## src/rtl/online_arith_pkg.sv

```systemverilog
// Shared types, width helpers and digit utilities for the online arithmetic blocks.
//   digit_width()    : bits of one two's-complement signed digit for radix 2^k
//   residual_width() : bits of the online residual W
//   omst_state_t     : control states of the streaming online multiplier
//   SELM_*           : shape of the selection estimate used for output digits
//   digit_saturate() : folds the unused code -R onto -(R-1)
package online_arith_pkg;

    // Widest digit the helpers below handle.
    localparam int unsigned DIGIT_MAX_W = 8;

    // Number of fractional radix digits kept in the selection estimate.
    localparam int unsigned SELM_FRAC_DIGITS = 1;

    typedef enum logic [1:0] {
        ST_IDLE,
        ST_FEED,
        ST_DRAIN,
        ST_LAST_OUT
    } omst_state_t;

    function automatic int unsigned digit_width(input int unsigned k);
        return k + 1;
    endfunction

    function automatic int unsigned residual_width(input int unsigned k,
                                                   input int unsigned max_digits,
                                                   input int unsigned delta);
        return (k + 1) * (max_digits + delta + 1);
    endfunction

    // Clamp a signed digit into [-(2^k-1), 2^k-1].
    function automatic logic signed [DIGIT_MAX_W-1:0] digit_saturate(
        input logic signed [DIGIT_MAX_W-1:0] d,
        input int unsigned                   k
    );
        logic signed [DIGIT_MAX_W-1:0] lim;
        lim = DIGIT_MAX_W'((1 << k) - 1);
        if (d > lim) begin
            return lim;
        end
        if (d < -lim) begin
            return -lim;
        end
        return d;
    endfunction

endpackage

```

## src/rtl/online_mult_step.sv

```systemverilog
// One combinational online-multiplication iteration.
//   x_prev     : X_{j-1}, two's complement fraction with K*MAX_DIGITS fractional bits
//   y_cur      : Y_j (already includes this iteration's y digit), same format
//   x_d, y_d   : this iteration's operand digits (zero while draining)
//   w          : residual W, K*(MAX_DIGITS+DELTA) fractional bits
//   force_zero : suppress digit selection (first DELTA iterations)
//   p          : selected product digit
//   w_next     : updated residual V - p
module online_mult_step
    import online_arith_pkg::*;
#(
    parameter int unsigned K          = 2,
    parameter int unsigned DIGIT_BITS = digit_width(K),
    parameter int unsigned MAX_DIGITS = 8,
    parameter int unsigned DELTA      = 2
) (
    input  logic signed [DIGIT_BITS*MAX_DIGITS-1:0]               x_prev,
    input  logic signed [DIGIT_BITS*MAX_DIGITS-1:0]               y_cur,
    input  logic signed [DIGIT_BITS-1:0]                          x_d,
    input  logic signed [DIGIT_BITS-1:0]                          y_d,
    input  logic signed [residual_width(K, MAX_DIGITS, DELTA)-1:0] w,
    input  logic                                                  force_zero,
    output logic signed [DIGIT_BITS-1:0]                          p,
    output logic signed [residual_width(K, MAX_DIGITS, DELTA)-1:0] w_next
);

    localparam int unsigned XY_W      = DIGIT_BITS * MAX_DIGITS;
    localparam int unsigned W_W       = residual_width(K, MAX_DIGITS, DELTA);
    localparam int unsigned PROD_W    = XY_W + DIGIT_BITS;
    localparam int unsigned W_FRAC    = K * (MAX_DIGITS + DELTA);
    localparam int unsigned SELM_SH   = K * SELM_FRAC_DIGITS;
    localparam int unsigned EST_LSB   = W_FRAC - SELM_SH;
    localparam int unsigned EST_W     = W_W - EST_LSB;
    localparam int          SELM_HALF = 1 << (SELM_SH - 1);
    localparam int          DIGIT_LIM = (1 << K) - 1;

    logic signed [PROD_W-1:0] prod_xy;
    logic signed [PROD_W-1:0] prod_yx;
    logic signed [W_W-1:0]    v;
    logic signed [EST_W-1:0]  est;
    logic signed [EST_W-1:0]  est_rnd;
    logic signed [EST_W-1:0]  p_sel;

    // The operand fractions carry K*DELTA fewer fractional bits than W, so the
    // raw products already sit at weight R^-DELTA in residual units.
    always_comb begin
        prod_xy = PROD_W'(x_prev) * PROD_W'(y_d);
        prod_yx = PROD_W'(y_cur) * PROD_W'(x_d);
        v       = (w <<< K) + W_W'(prod_xy) + W_W'(prod_yx);

        // Round-to-nearest on the truncated top of V, then clamp to the digit set.
        est     = v[W_W-1:EST_LSB];
        est_rnd = (est + EST_W'(SELM_HALF)) >>> SELM_SH;
        if (est_rnd > EST_W'(DIGIT_LIM)) begin
            p_sel = EST_W'(DIGIT_LIM);
        end else if (est_rnd < -EST_W'(DIGIT_LIM)) begin
            p_sel = -EST_W'(DIGIT_LIM);
        end else begin
            p_sel = est_rnd;
        end

        p      = force_zero ? '0 : DIGIT_BITS'(p_sel);
        w_next = v - (W_W'(p) <<< W_FRAC);
    end

endmodule

```

## src/rtl/online_multiplier_stream.sv

```systemverilog
// MSD-first online multiplier for radix-2^K signed-digit operands with a
// start / valid-ready streaming interface.
//   clk, extern_reset        : clock, synchronous active-high reset
//   start, n_digits          : launch an operation of length n (clipped to MAX_DIGITS)
//   full_result_sel          : 0 -> n product digits, 1 -> 2n product digits
//   in_valid/in_ready        : operand digit pair handshake (x_digit, y_digit)
//   out_valid/out_ready      : product digit handshake (z_digit, z_last)
//   busy                     : operation in progress
module online_multiplier_stream
    import online_arith_pkg::*;
#(
    parameter int unsigned K          = 2,
    parameter int unsigned DIGIT_BITS = digit_width(K),
    parameter int unsigned MAX_DIGITS = 8,
    parameter int unsigned DELTA      = 2,
    parameter int unsigned CNT_BITS   = 5
) (
    input  logic                  clk,
    input  logic                  extern_reset,
    input  logic                  start,
    input  logic [CNT_BITS-1:0]   n_digits,
    input  logic                  full_result_sel,
    input  logic                  in_valid,
    output logic                  in_ready,
    input  logic [DIGIT_BITS-1:0] x_digit,
    input  logic [DIGIT_BITS-1:0] y_digit,
    output logic                  out_valid,
    input  logic                  out_ready,
    output logic [DIGIT_BITS-1:0] z_digit,
    output logic                  z_last,
    output logic                  busy
);

    localparam int unsigned XY_W    = DIGIT_BITS * MAX_DIGITS;
    localparam int unsigned XY_FRAC = K * MAX_DIGITS;
    localparam int unsigned W_W     = residual_width(K, MAX_DIGITS, DELTA);

    // Initial value of the "minus one ulp" converter register: -1.0.
    localparam logic [XY_W-1:0] QM_INIT = {{(XY_W - XY_FRAC){1'b1}}, {XY_FRAC{1'b0}}};

    omst_state_t state;
    omst_state_t state_nxt;

    logic [CNT_BITS-1:0]          j_cnt;
    logic [CNT_BITS-1:0]          n_eff;
    logic [CNT_BITS-1:0]          t_total;
    logic [CNT_BITS-1:0]          n_clip;
    logic [CNT_BITS-1:0]          t_calc;
    logic signed [XY_W-1:0]       x_q, x_qm, y_q, y_qm;
    logic signed [XY_W-1:0]       x_next, x_next_m, y_cur, y_next_m;
    logic signed [W_W-1:0]        w_q, w_next;
    logic signed [DIGIT_BITS-1:0] x_sat, y_sat, x_use, y_use, p;
    logic [K-1:0]                 x_dm1, y_dm1;
    int unsigned                  digit_sh;
    logic                         out_slot_free;
    logic                         start_ok;
    logic                         fire;
    logic                         emit;
    logic                         last_iter;

    // Handshake and iteration qualifiers.
    always_comb begin
        out_slot_free = !out_valid || out_ready;
        in_ready      = (state == ST_FEED) && out_slot_free;
        busy          = (state != ST_IDLE);
        start_ok      = (state == ST_IDLE) && start && (n_digits != '0);
        fire          = ((state == ST_FEED) && in_valid && in_ready) ||
                        ((state == ST_DRAIN) && out_slot_free);
        emit          = fire && (j_cnt >= CNT_BITS'(DELTA));
        last_iter     = (j_cnt == t_total - CNT_BITS'(1));
        n_clip        = (n_digits > CNT_BITS'(MAX_DIGITS)) ? CNT_BITS'(MAX_DIGITS) : n_digits;
        t_calc        = (full_result_sel ? (n_clip << 1) : n_clip) + CNT_BITS'(DELTA);
    end

    // Next-state logic.
    always_comb begin
        state_nxt = state;
        case (state)
            ST_IDLE:     if (start_ok) state_nxt = ST_FEED;
            ST_FEED:     if (fire && (j_cnt == n_eff - CNT_BITS'(1))) state_nxt = ST_DRAIN;
            ST_DRAIN:    if (fire && last_iter) state_nxt = ST_LAST_OUT;
            ST_LAST_OUT: if (out_valid && out_ready) state_nxt = ST_IDLE;
            default:     state_nxt = ST_IDLE;
        endcase
    end

    always_ff @(posedge clk) begin
        if (extern_reset) begin
            state <= ST_IDLE;
        end else begin
            state <= state_nxt;
        end
    end

    // Input digit cleanup and on-the-fly conversion: the new digit is ORed into
    // its slot of either Q or QM, so no carry chain is needed.
    always_comb begin
        x_sat = DIGIT_BITS'(digit_saturate(DIGIT_MAX_W'($signed(x_digit)), K));
        y_sat = DIGIT_BITS'(digit_saturate(DIGIT_MAX_W'($signed(y_digit)), K));
        x_use = '0;
        y_use = '0;
        if (state == ST_FEED) begin
            x_use = x_sat;
            y_use = y_sat;
        end

        digit_sh = 0;
        if (32'(j_cnt) < MAX_DIGITS) begin
            digit_sh = K * (MAX_DIGITS - 1 - 32'(j_cnt));
        end

        x_dm1    = x_use[K-1:0] - K'(1);
        y_dm1    = y_use[K-1:0] - K'(1);
        x_next   = ((x_use >= 0) ? x_q : x_qm) | (XY_W'(x_use[K-1:0]) << digit_sh);
        x_next_m = ((x_use > 0)  ? x_q : x_qm) | (XY_W'(x_dm1) << digit_sh);
        y_cur    = ((y_use >= 0) ? y_q : y_qm) | (XY_W'(y_use[K-1:0]) << digit_sh);
        y_next_m = ((y_use > 0)  ? y_q : y_qm) | (XY_W'(y_dm1) << digit_sh);
    end

    online_mult_step #(
        .K          (K),
        .DIGIT_BITS (DIGIT_BITS),
        .MAX_DIGITS (MAX_DIGITS),
        .DELTA      (DELTA)
    ) u_step (
        .x_prev     (x_q),
        .y_cur      (y_cur),
        .x_d        (x_use),
        .y_d        (y_use),
        .w          (w_q),
        .force_zero (j_cnt < CNT_BITS'(DELTA)),
        .p          (p),
        .w_next     (w_next)
    );

    // Counters, converters, residual and output register.
    always_ff @(posedge clk) begin
        if (extern_reset) begin
            j_cnt     <= '0;
            n_eff     <= '0;
            t_total   <= '0;
            x_q       <= '0;
            x_qm      <= '0;
            y_q       <= '0;
            y_qm      <= '0;
            w_q       <= '0;
            z_digit   <= '0;
            out_valid <= 1'b0;
            z_last    <= 1'b0;
        end else begin
            if (start_ok) begin
                n_eff   <= n_clip;
                t_total <= t_calc;
                j_cnt   <= '0;
                w_q     <= '0;
                x_q     <= '0;
                x_qm    <= QM_INIT;
                y_q     <= '0;
                y_qm    <= QM_INIT;
            end
            if (fire) begin
                j_cnt <= j_cnt + CNT_BITS'(1);
                w_q   <= w_next;
                if (state == ST_FEED) begin
                    x_q  <= x_next;
                    x_qm <= x_next_m;
                    y_q  <= y_cur;
                    y_qm <= y_next_m;
                end
            end
            if (emit) begin
                z_digit   <= p;
                out_valid <= 1'b1;
                z_last    <= last_iter;
            end else if (out_ready) begin
                out_valid <= 1'b0;
                z_last    <= 1'b0;
            end
        end
    end

endmodule
```

## config.mk

```make
export PLATFORM = asap7
export DESIGN_NAME = online_multiplier_stream
export DESIGN_NICKNAME = d
export VERILOG_FILES = /design/src/rtl/online_arith_pkg.sv /design/src/rtl/online_mult_step.sv /design/src/rtl/online_multiplier_stream.sv
export SDC_FILE = /design/constraint.sdc
export NUM_CORES = 1
export LEC_CHECK = 0
export BUFFER_PORTS_ARGS = -buffer_cell BUFx2_ASAP7_75t_R
export CAP_MARGIN = 25
export CELL_PAD_IN_SITES_DETAIL_PLACEMENT = 1
export CELL_PAD_IN_SITES_GLOBAL_PLACEMENT = 2
export CORE_AREA = 1 1 20.1 34.6
export CORNER = BC
export CTS_CLUSTER_DIAMETER = 30
export DETAILED_ROUTE_END_ITERATION = 8
export DIE_AREA = 0 0 21.1 35.6
export GPL_TIMING_DRIVEN = 0
export PLACE_DENSITY_LB_ADDON = 0.1
export SYNTH_ARGS = -nofsm -noshare
export SYNTH_HDL_FRONTEND = slang
export SYNTH_SLANG_ARGS = --single-unit
export TNS_END_PERCENT = 5
```

## constraint.sdc

```tcl
# times in ps, capacitances in fF
create_clock -name clk -period 2470 [get_ports clk]
set_input_delay 247 -clock clk [delete_from_list [all_inputs] [get_ports clk]]
set_output_delay 247 -clock clk [all_outputs]
set_load 0.5 [all_outputs]
```

==> results of run 1 <==
cell usage in the layout (no fill, tap or decap), drive strengths merged, types with 4 or more instances in the layout:
cell type  netlist  routed
OA33            13      13
NAND2           84      84
XNOR2           58      58
BUF             91     130
NOR2           161     161
AOI21           40      40
DFFHQN         148     148
AND5             6       6
XOR2            69      69
OAI21           26      26
OA21            75      75
AO32            10      10
OR5              7       7
CKINVDC          0       5
OR4             19      19
AND2           168     168
NAND3            5       5
MAJ             36      36
OA22            13      13
NOR3             6       6
FA             119     119
AO221           19      19
OAI22           46      46
OA211           28      28
AO22             5       5
AO211            4       4
AO21            68      68
OR2             46      46
OA222           17      17
AND3            65      65
INV            241     248
AND4            18      18
OR3             75      75
AOI211          22      22
AO31             9       9
logic make-up (layout without fill, tap and decap cells):
| family | count (synthesis) | after routing | share of synthesized area |
|---|---|---|---|
| xor+xnor | 127 | 127 | 0.0924 |
| fa+ha+maj | 155 | 155 | 0.132 |
| compound gates | 401 | 401 | 0.230 |
| simple gates | 660 | 660 | 0.271 |
| buf+inv | 332 | 383 | 0.0791 |
| flops | 148 | 148 | 0.196 |
state kept, by name, summed over array words and instances (netlist names):
signal / flops
t_total: 5
out_valid: 1
j_cnt: 5
n_eff: 4
x_qm: 24
y_q: 24
z_last: 1
x_q: 24
y_qm: 24
state: 2
z_digit: 3
w_q: 31
per-stage QoR:
| stage | instance area, um^2 | util |
|---|---|---|
| 2_1_floorplan | 221 | - |
| 3_3_place_gp | 229 | 0.359 |
| 3_5_place_dp | 229 | 0.359 |
| 4_1_cts | 238 | 0.373 |
| 5_1_grt | 238 | 0.373 |
| 6_report | 238 | 0.373 |
area by class of cell:
class / count / share of cell area
multi-input cells: 1343 / 0.672
flip-flops and latches: 148 / 0.181
inverters: 241 / 0.0443
well taps: 248 / 0.0304
plain buffers: 91 / 0.0290
clock buffers: 20 / 0.0269
clock inverters: 12 / 0.0104
repair buffers: 19 / 0.00582
power by group:
group	leakage [uW]	switching (uW)	internal [uW]
combinational	0.133	73.8	51.6
sequential	0.0243	2.83	94.4
clock	0.00775	52.7	80.2
total	0.165	129	226
worst paths after layout:
| check | startpoint | endpoint |
|---|---|---|
| worst min register to register | y_q[16] | y_qm[16] |
| worst min-delay path | y_q[16] | y_qm[16] |
| worst max-delay path | y_digit[1] | w_q[28] |
| worst max register to register | state[0] | w_q[28] |
layer usage:
metal,vias to the layer above,routed length [um],global-route usage
M1,5971,-,-
M2,9670,2180,0.194
M3,484,4570,0.312
M4,67,259,0.0151
M5,0,207,0.0290
M6,0,0,0
M7,-,0,0
==> summary.md, run 1 <==
| Metric | Value |
|---|---|
| Multi-input gate area | 160 um^2 |
| Synth Area per Inst | 0.121 um^2 |
| Clk_skew | 6.48 ps |
| WP buf/inv | 5 |
| Hold path depth | 1 |
| Final count of hold timing violations | 0 |
| Min-Delay Path Class | reg -> reg |
| DR iter-0 viols | 275 |
| Cell area after synthesis | 221 um^2 |
| Die ar. | 751 um^2 |
| Predominant post-synthesis flop cell | DFFHQNx1 |
| Placed insts | 2090 |
| Final wirelength | 7220 um |
| DP Worst Slack | 1209 ps |
| CTS resizes | 0 |
| Placer congestion estimate | 0.594 |
| Max cap viols | 0 |
| Worst-path clk slew | 12 ps |
| Antenna Cells | 0 |
| Tightest Pin Transition | 133 ps |
| Minimum clock period | 1193 ps |
| Most area-consuming cells after synthesis | DFFHQNx1 (20%), FAx1 (11%), AND2x2 (6.7%) |
| Die height | 35.6 um |
| Startpoint class of the critical path | primary input |
| Non-Filler Instances | 2122 |
| Yosys reg bits | 148 |
| Max transition margin | 0.583 |
| Reg area | 43.2 um^2 |
| YS warnings | 1 |
| Min Hold Slack | 43.6 ps |
| Total grt overflow | 0 |
| CP dominant cell by count | FAx1 |
| Fmax | 0.838 GHz |
| CP max stage delay | 81 ps |
| Post-route setup TNS | 0 ps |
| Overall Global Routing Usage | 0.117 |
| Vias | 16200 |
| Layout fillers | 3882 |
| Netlist cell types | 50 |
| # IOs | 24 |
| Largest net degree at the start of global routing | 17 |
| Top cell type's share of synthesized area | 0.196 |
| Share of layout cells above drive strength 1 | 0.367 |
| Row cnt | 124 |
| First-pass GRT wire length | 10300 um |
| Status | finished clean |
| Num CTS Buffers | 17 |
| RSZ-0062 raised after global routing | false |
| Slowest CP cell | FAx1 |
| DRT Pass-1 Iters | 4 |
| Yosys top cell by area | DFFHQNx1 |
| Via-to-Cell Ratio | 7.63 |
| Design Power | 356 uW |
| Initial Utilization | 0.346 |
| Clock tree buffer depth | 2 |
| # setup viols final | 0 |
| Top Family by Delay on Critical Path | simple AND/OR/NAND/NOR gates |
| Req. time, crit path | 2520 ps |
| Worst r2r path cells | 34 |
| Critical Path Sink Type | register |
| Synthesized instance count | 1823 |
| Post-synth ARST share | 0 |
| Residual DRC | 0 |
| PnR worst setup slack | 1277 ps |
| Die width | 21.1 um |
| Leakage | 0.165 uW |
| IO buf count | 19 |
| VDD IR max | 0.000747 V |
| Synth Net Count | 1959 |
| Vias in the first global route | 15600 |
| Pwr/cell area | 1490 mW/mm^2 |
| Routed Antenna Nets | 0 |
| FF-to-FF setup slack | 1399 ps |
| CTS tree | built |
| Num Clock Sinks | 148 |
| Setup CP Type | in -> reg |
| CTS Hold Bufs | 0 |
| Wire per inst | 3.40 um |
| WP data arrival | 1243 ps |
| Most numerous cell in the Yosys netlist | INVx1 |
| Post-synth top cells | INVx1 (240), AND2x2 (168), NOR2x1 (160) |
| CTS H-tree depth | 4 |
| Area Overhead vs Synth | 7.94% |
| HPWL Detailed | 6140 um |
| Clock Latency Late Sink | 64 ps |
| Root buf cell | BUFx8 |
| Post CTS Setup Buffer Count | 0 |
| Fin crit share | 0.483 |
| CP max FO | 10 |
| Sequential fraction of the synthesis area | 0.196 |
| Final max-slew violation count | 0 |
| Fin nets | 1997 |
| Core Area | 638 um^2 |
| Worst path depth | 33 |
Note: power is estimated with default switching activity, not from simulation.
==> inputs of run 2 (changes only) <==
Clock period 2470 ps to 1084 ps, I/O delays scaled along.
==> run 2 against run 1 <==
Effect of this change: non-clock buffer count rose by 4; first-iteration DRC count increased by 2.9%; sequential share of layout area is essentially flat; total power grew 130%; via count grew 0.72%; die area did not move; register-to-register slack got worse by 1400 ps; combinational power rose by 130%; largest power group unchanged; sequential power is 130% higher; final cell count is 0.19% higher; critical endpoint unchanged; clock skew up 0.56 ps.
==> summary.md, run 2 (synthesis gave the netlist of run 1 again) <==
| Metric | Value |
|---|---|
| Layout fillers | 3890 |
| Die width | 21.1 um |
| Clk_skew | 7.04 ps |
| Biggest register | w_q |
| Num Clock Sinks | 148 |
| Post CTS Setup Buffer Count | 0 |
| Share of layout cells above drive strength 1 | 0.368 |
| Max cap viols | 0 |
| Startpoint class of the critical path | register |
| Core Util, Final | 0.374 |
| Min-Delay Path Class | reg -> reg |
| Leakage | 0.166 uW |
| Total grt overflow | 0 |
| Worst r2r path cells | 37 |
| CTS tree | built |
| Area Overhead vs Synth | 8.10% |
| VDD IR max | 0.00171 V |
| IO buf count | 19 |
| Hold Path Sink | y_qm[16] |
| Final count of hold timing violations | 0 |
| Hold Startpoint | y_q[16] |
| Antenna Cells | 0 |
| Routed Antenna Nets | 0 |
| RSZ-0062 raised after global routing | false |
| CP max stage delay | 79 ps |
| # IOs | 24 |
| Placed insts | 2090 |
| Fmax | 0.954 GHz |
| Residual DRC | 0 |
| Commonest non-fill, non-tap cells in the layout | INVx1 (240), AND2x2 (168), NOR2x1 (160), DFFHQNx1 (148), FAx1 (119) |
| Non-Filler Instances | 2126 |
| Num CTS Buffers | 17 |
| Crit path launch | state[0] |
| Fin crit share | 0.967 |
| Vias in the first global route | 15600 |
| Initial Utilization | 0.346 |
| Largest net degree at the start of global routing | 17 |
| Slowest CP cell | FAx1 |
| Capture point of the worst reg-to-reg path | w_q[28] |
| Area post-placement | 229 um^2 |
| Minimum clock period | 1048 ps |
| Commonest non-fill, non-tap cell in the layout | INVx1 |
| Fin nets | 2001 |
| Wire per inst | 3.40 um |
| Worst-path clk slew | 12 ps |
| Via-to-Cell Ratio | 7.67 |
| DR iter-0 viols | 283 |
| RR Startpoint | state[0] |
| Clock Latency Late Sink | 65 ps |
| DP Worst Slack | -38.9 ps |
| WP data arrival | 1102 ps |
| Critical Path Sink Type | register |
| Final max-slew violation count | 0 |
| Max FFs per register | 31 |
| First-pass GRT wire length | 10300 um |
| Core Area | 638 um^2 |
| Overall Global Routing Usage | 0.117 |
| CTS Hold Bufs | 0 |
| # setup viols final | 0 |
| Die ar. | 751 um^2 |
| Status | finished clean |
| Layout Cell Area excl Fill | 238 um^2 |
| Row cnt | 124 |
| Setup CP Type | reg -> reg |
| Clock tree buffer depth | 2 |
| FF-to-FF setup slack | 36 ps |
| Final wirelength | 7230 um |
| Die height | 35.6 um |
| CTS H-tree depth | 4 |
| Vias | 16300 |
| DRT Pass-1 Iters | 5 |
| CTS resizes | 0 |
| Req. time, crit path | 1138 ps |
| Hold path depth | 1 |
| Pwr/cell area | 3410 mW/mm^2 |
| Placer congestion estimate | 0.594 |
| HPWL Detailed | 6140 um |
| Root buf cell | BUFx8 |
| CP max FO | 10 |
| PnR worst setup slack | 35.8 ps |
| Max transition margin | 0.668 |
| Tightest Pin Transition | 106 ps |
[run 2: cell count changes in the layout (fill, tap and decap cells not counted), sizes merged]
cell,change
BUF,+4
[run 2: per-stage QoR]
stage / TNS, ps / power, uW / hold slack (ps)
after floorplan: 0 / 470 / 41.0
after global placement: -110 / 514 / 44.2
after detailed placement: -105 / 515 / 43.9
after CTS: 0 / 816 / 42.5
after global routing: 0 / 835 / 44.0
final: 0 / 812 / 43.6
[run 2: worst max path at each step]
stage and end:
2_1_floorplan w_q[28], 3_3_place_gp w_q[28], 3_5_place_dp w_q[28], 4_1_cts w_q[28]
5_1_grt w_q[28], 6_report w_q[28]
[run 2: cell type report]
type | count | area (um^2) | share of cell area
Buffer | 91 | 6.90 | 0.0289
Sequential cell | 148 | 43.2 | 0.181
Tap cell | 248 | 7.23 | 0.0303
Timing Repair Buffer | 23 | 1.74 | 0.00728
Clock buffer | 20 | 6.42 | 0.0269
Inverter | 241 | 10.6 | 0.0443
Clock inverter | 12 | 2.48 | 0.0104
Multi-Input combinational cell | 1343 | 160 | 0.671
[run 2: power by group]
group / internal, uW / total [uW] / switching, uW / leakage [uW]
Combinational: 119 / 287 / 169 / 0.134
Sequential: 215 / 222 / 6.43 / 0.0243
Clock: 183 / 303 / 120 / 0.00775
Total: 516 / 812 / 295 / 0.166
[run 2: critical path, delay by kind of cell, from the launching register on]
kind | cells | cell delay (ps)
buffers and inverters | 7 | 152
DFF | 1 | 45
and+or+nand+nor | 10 | 243
adders and majority gates | 10 | 339
AOI/OAI and AO/OA | 7 | 144
xor gates and xnor gates | 3 | 93
[run 2: layer usage]
layer / wire (um) / track usage
M6: 0 / 0
M5: 212 / 0.0290
M2: 2200 / 0.194
M4: 242 / 0.0151
M3: 4580 / 0.312
M7: 0 / 0
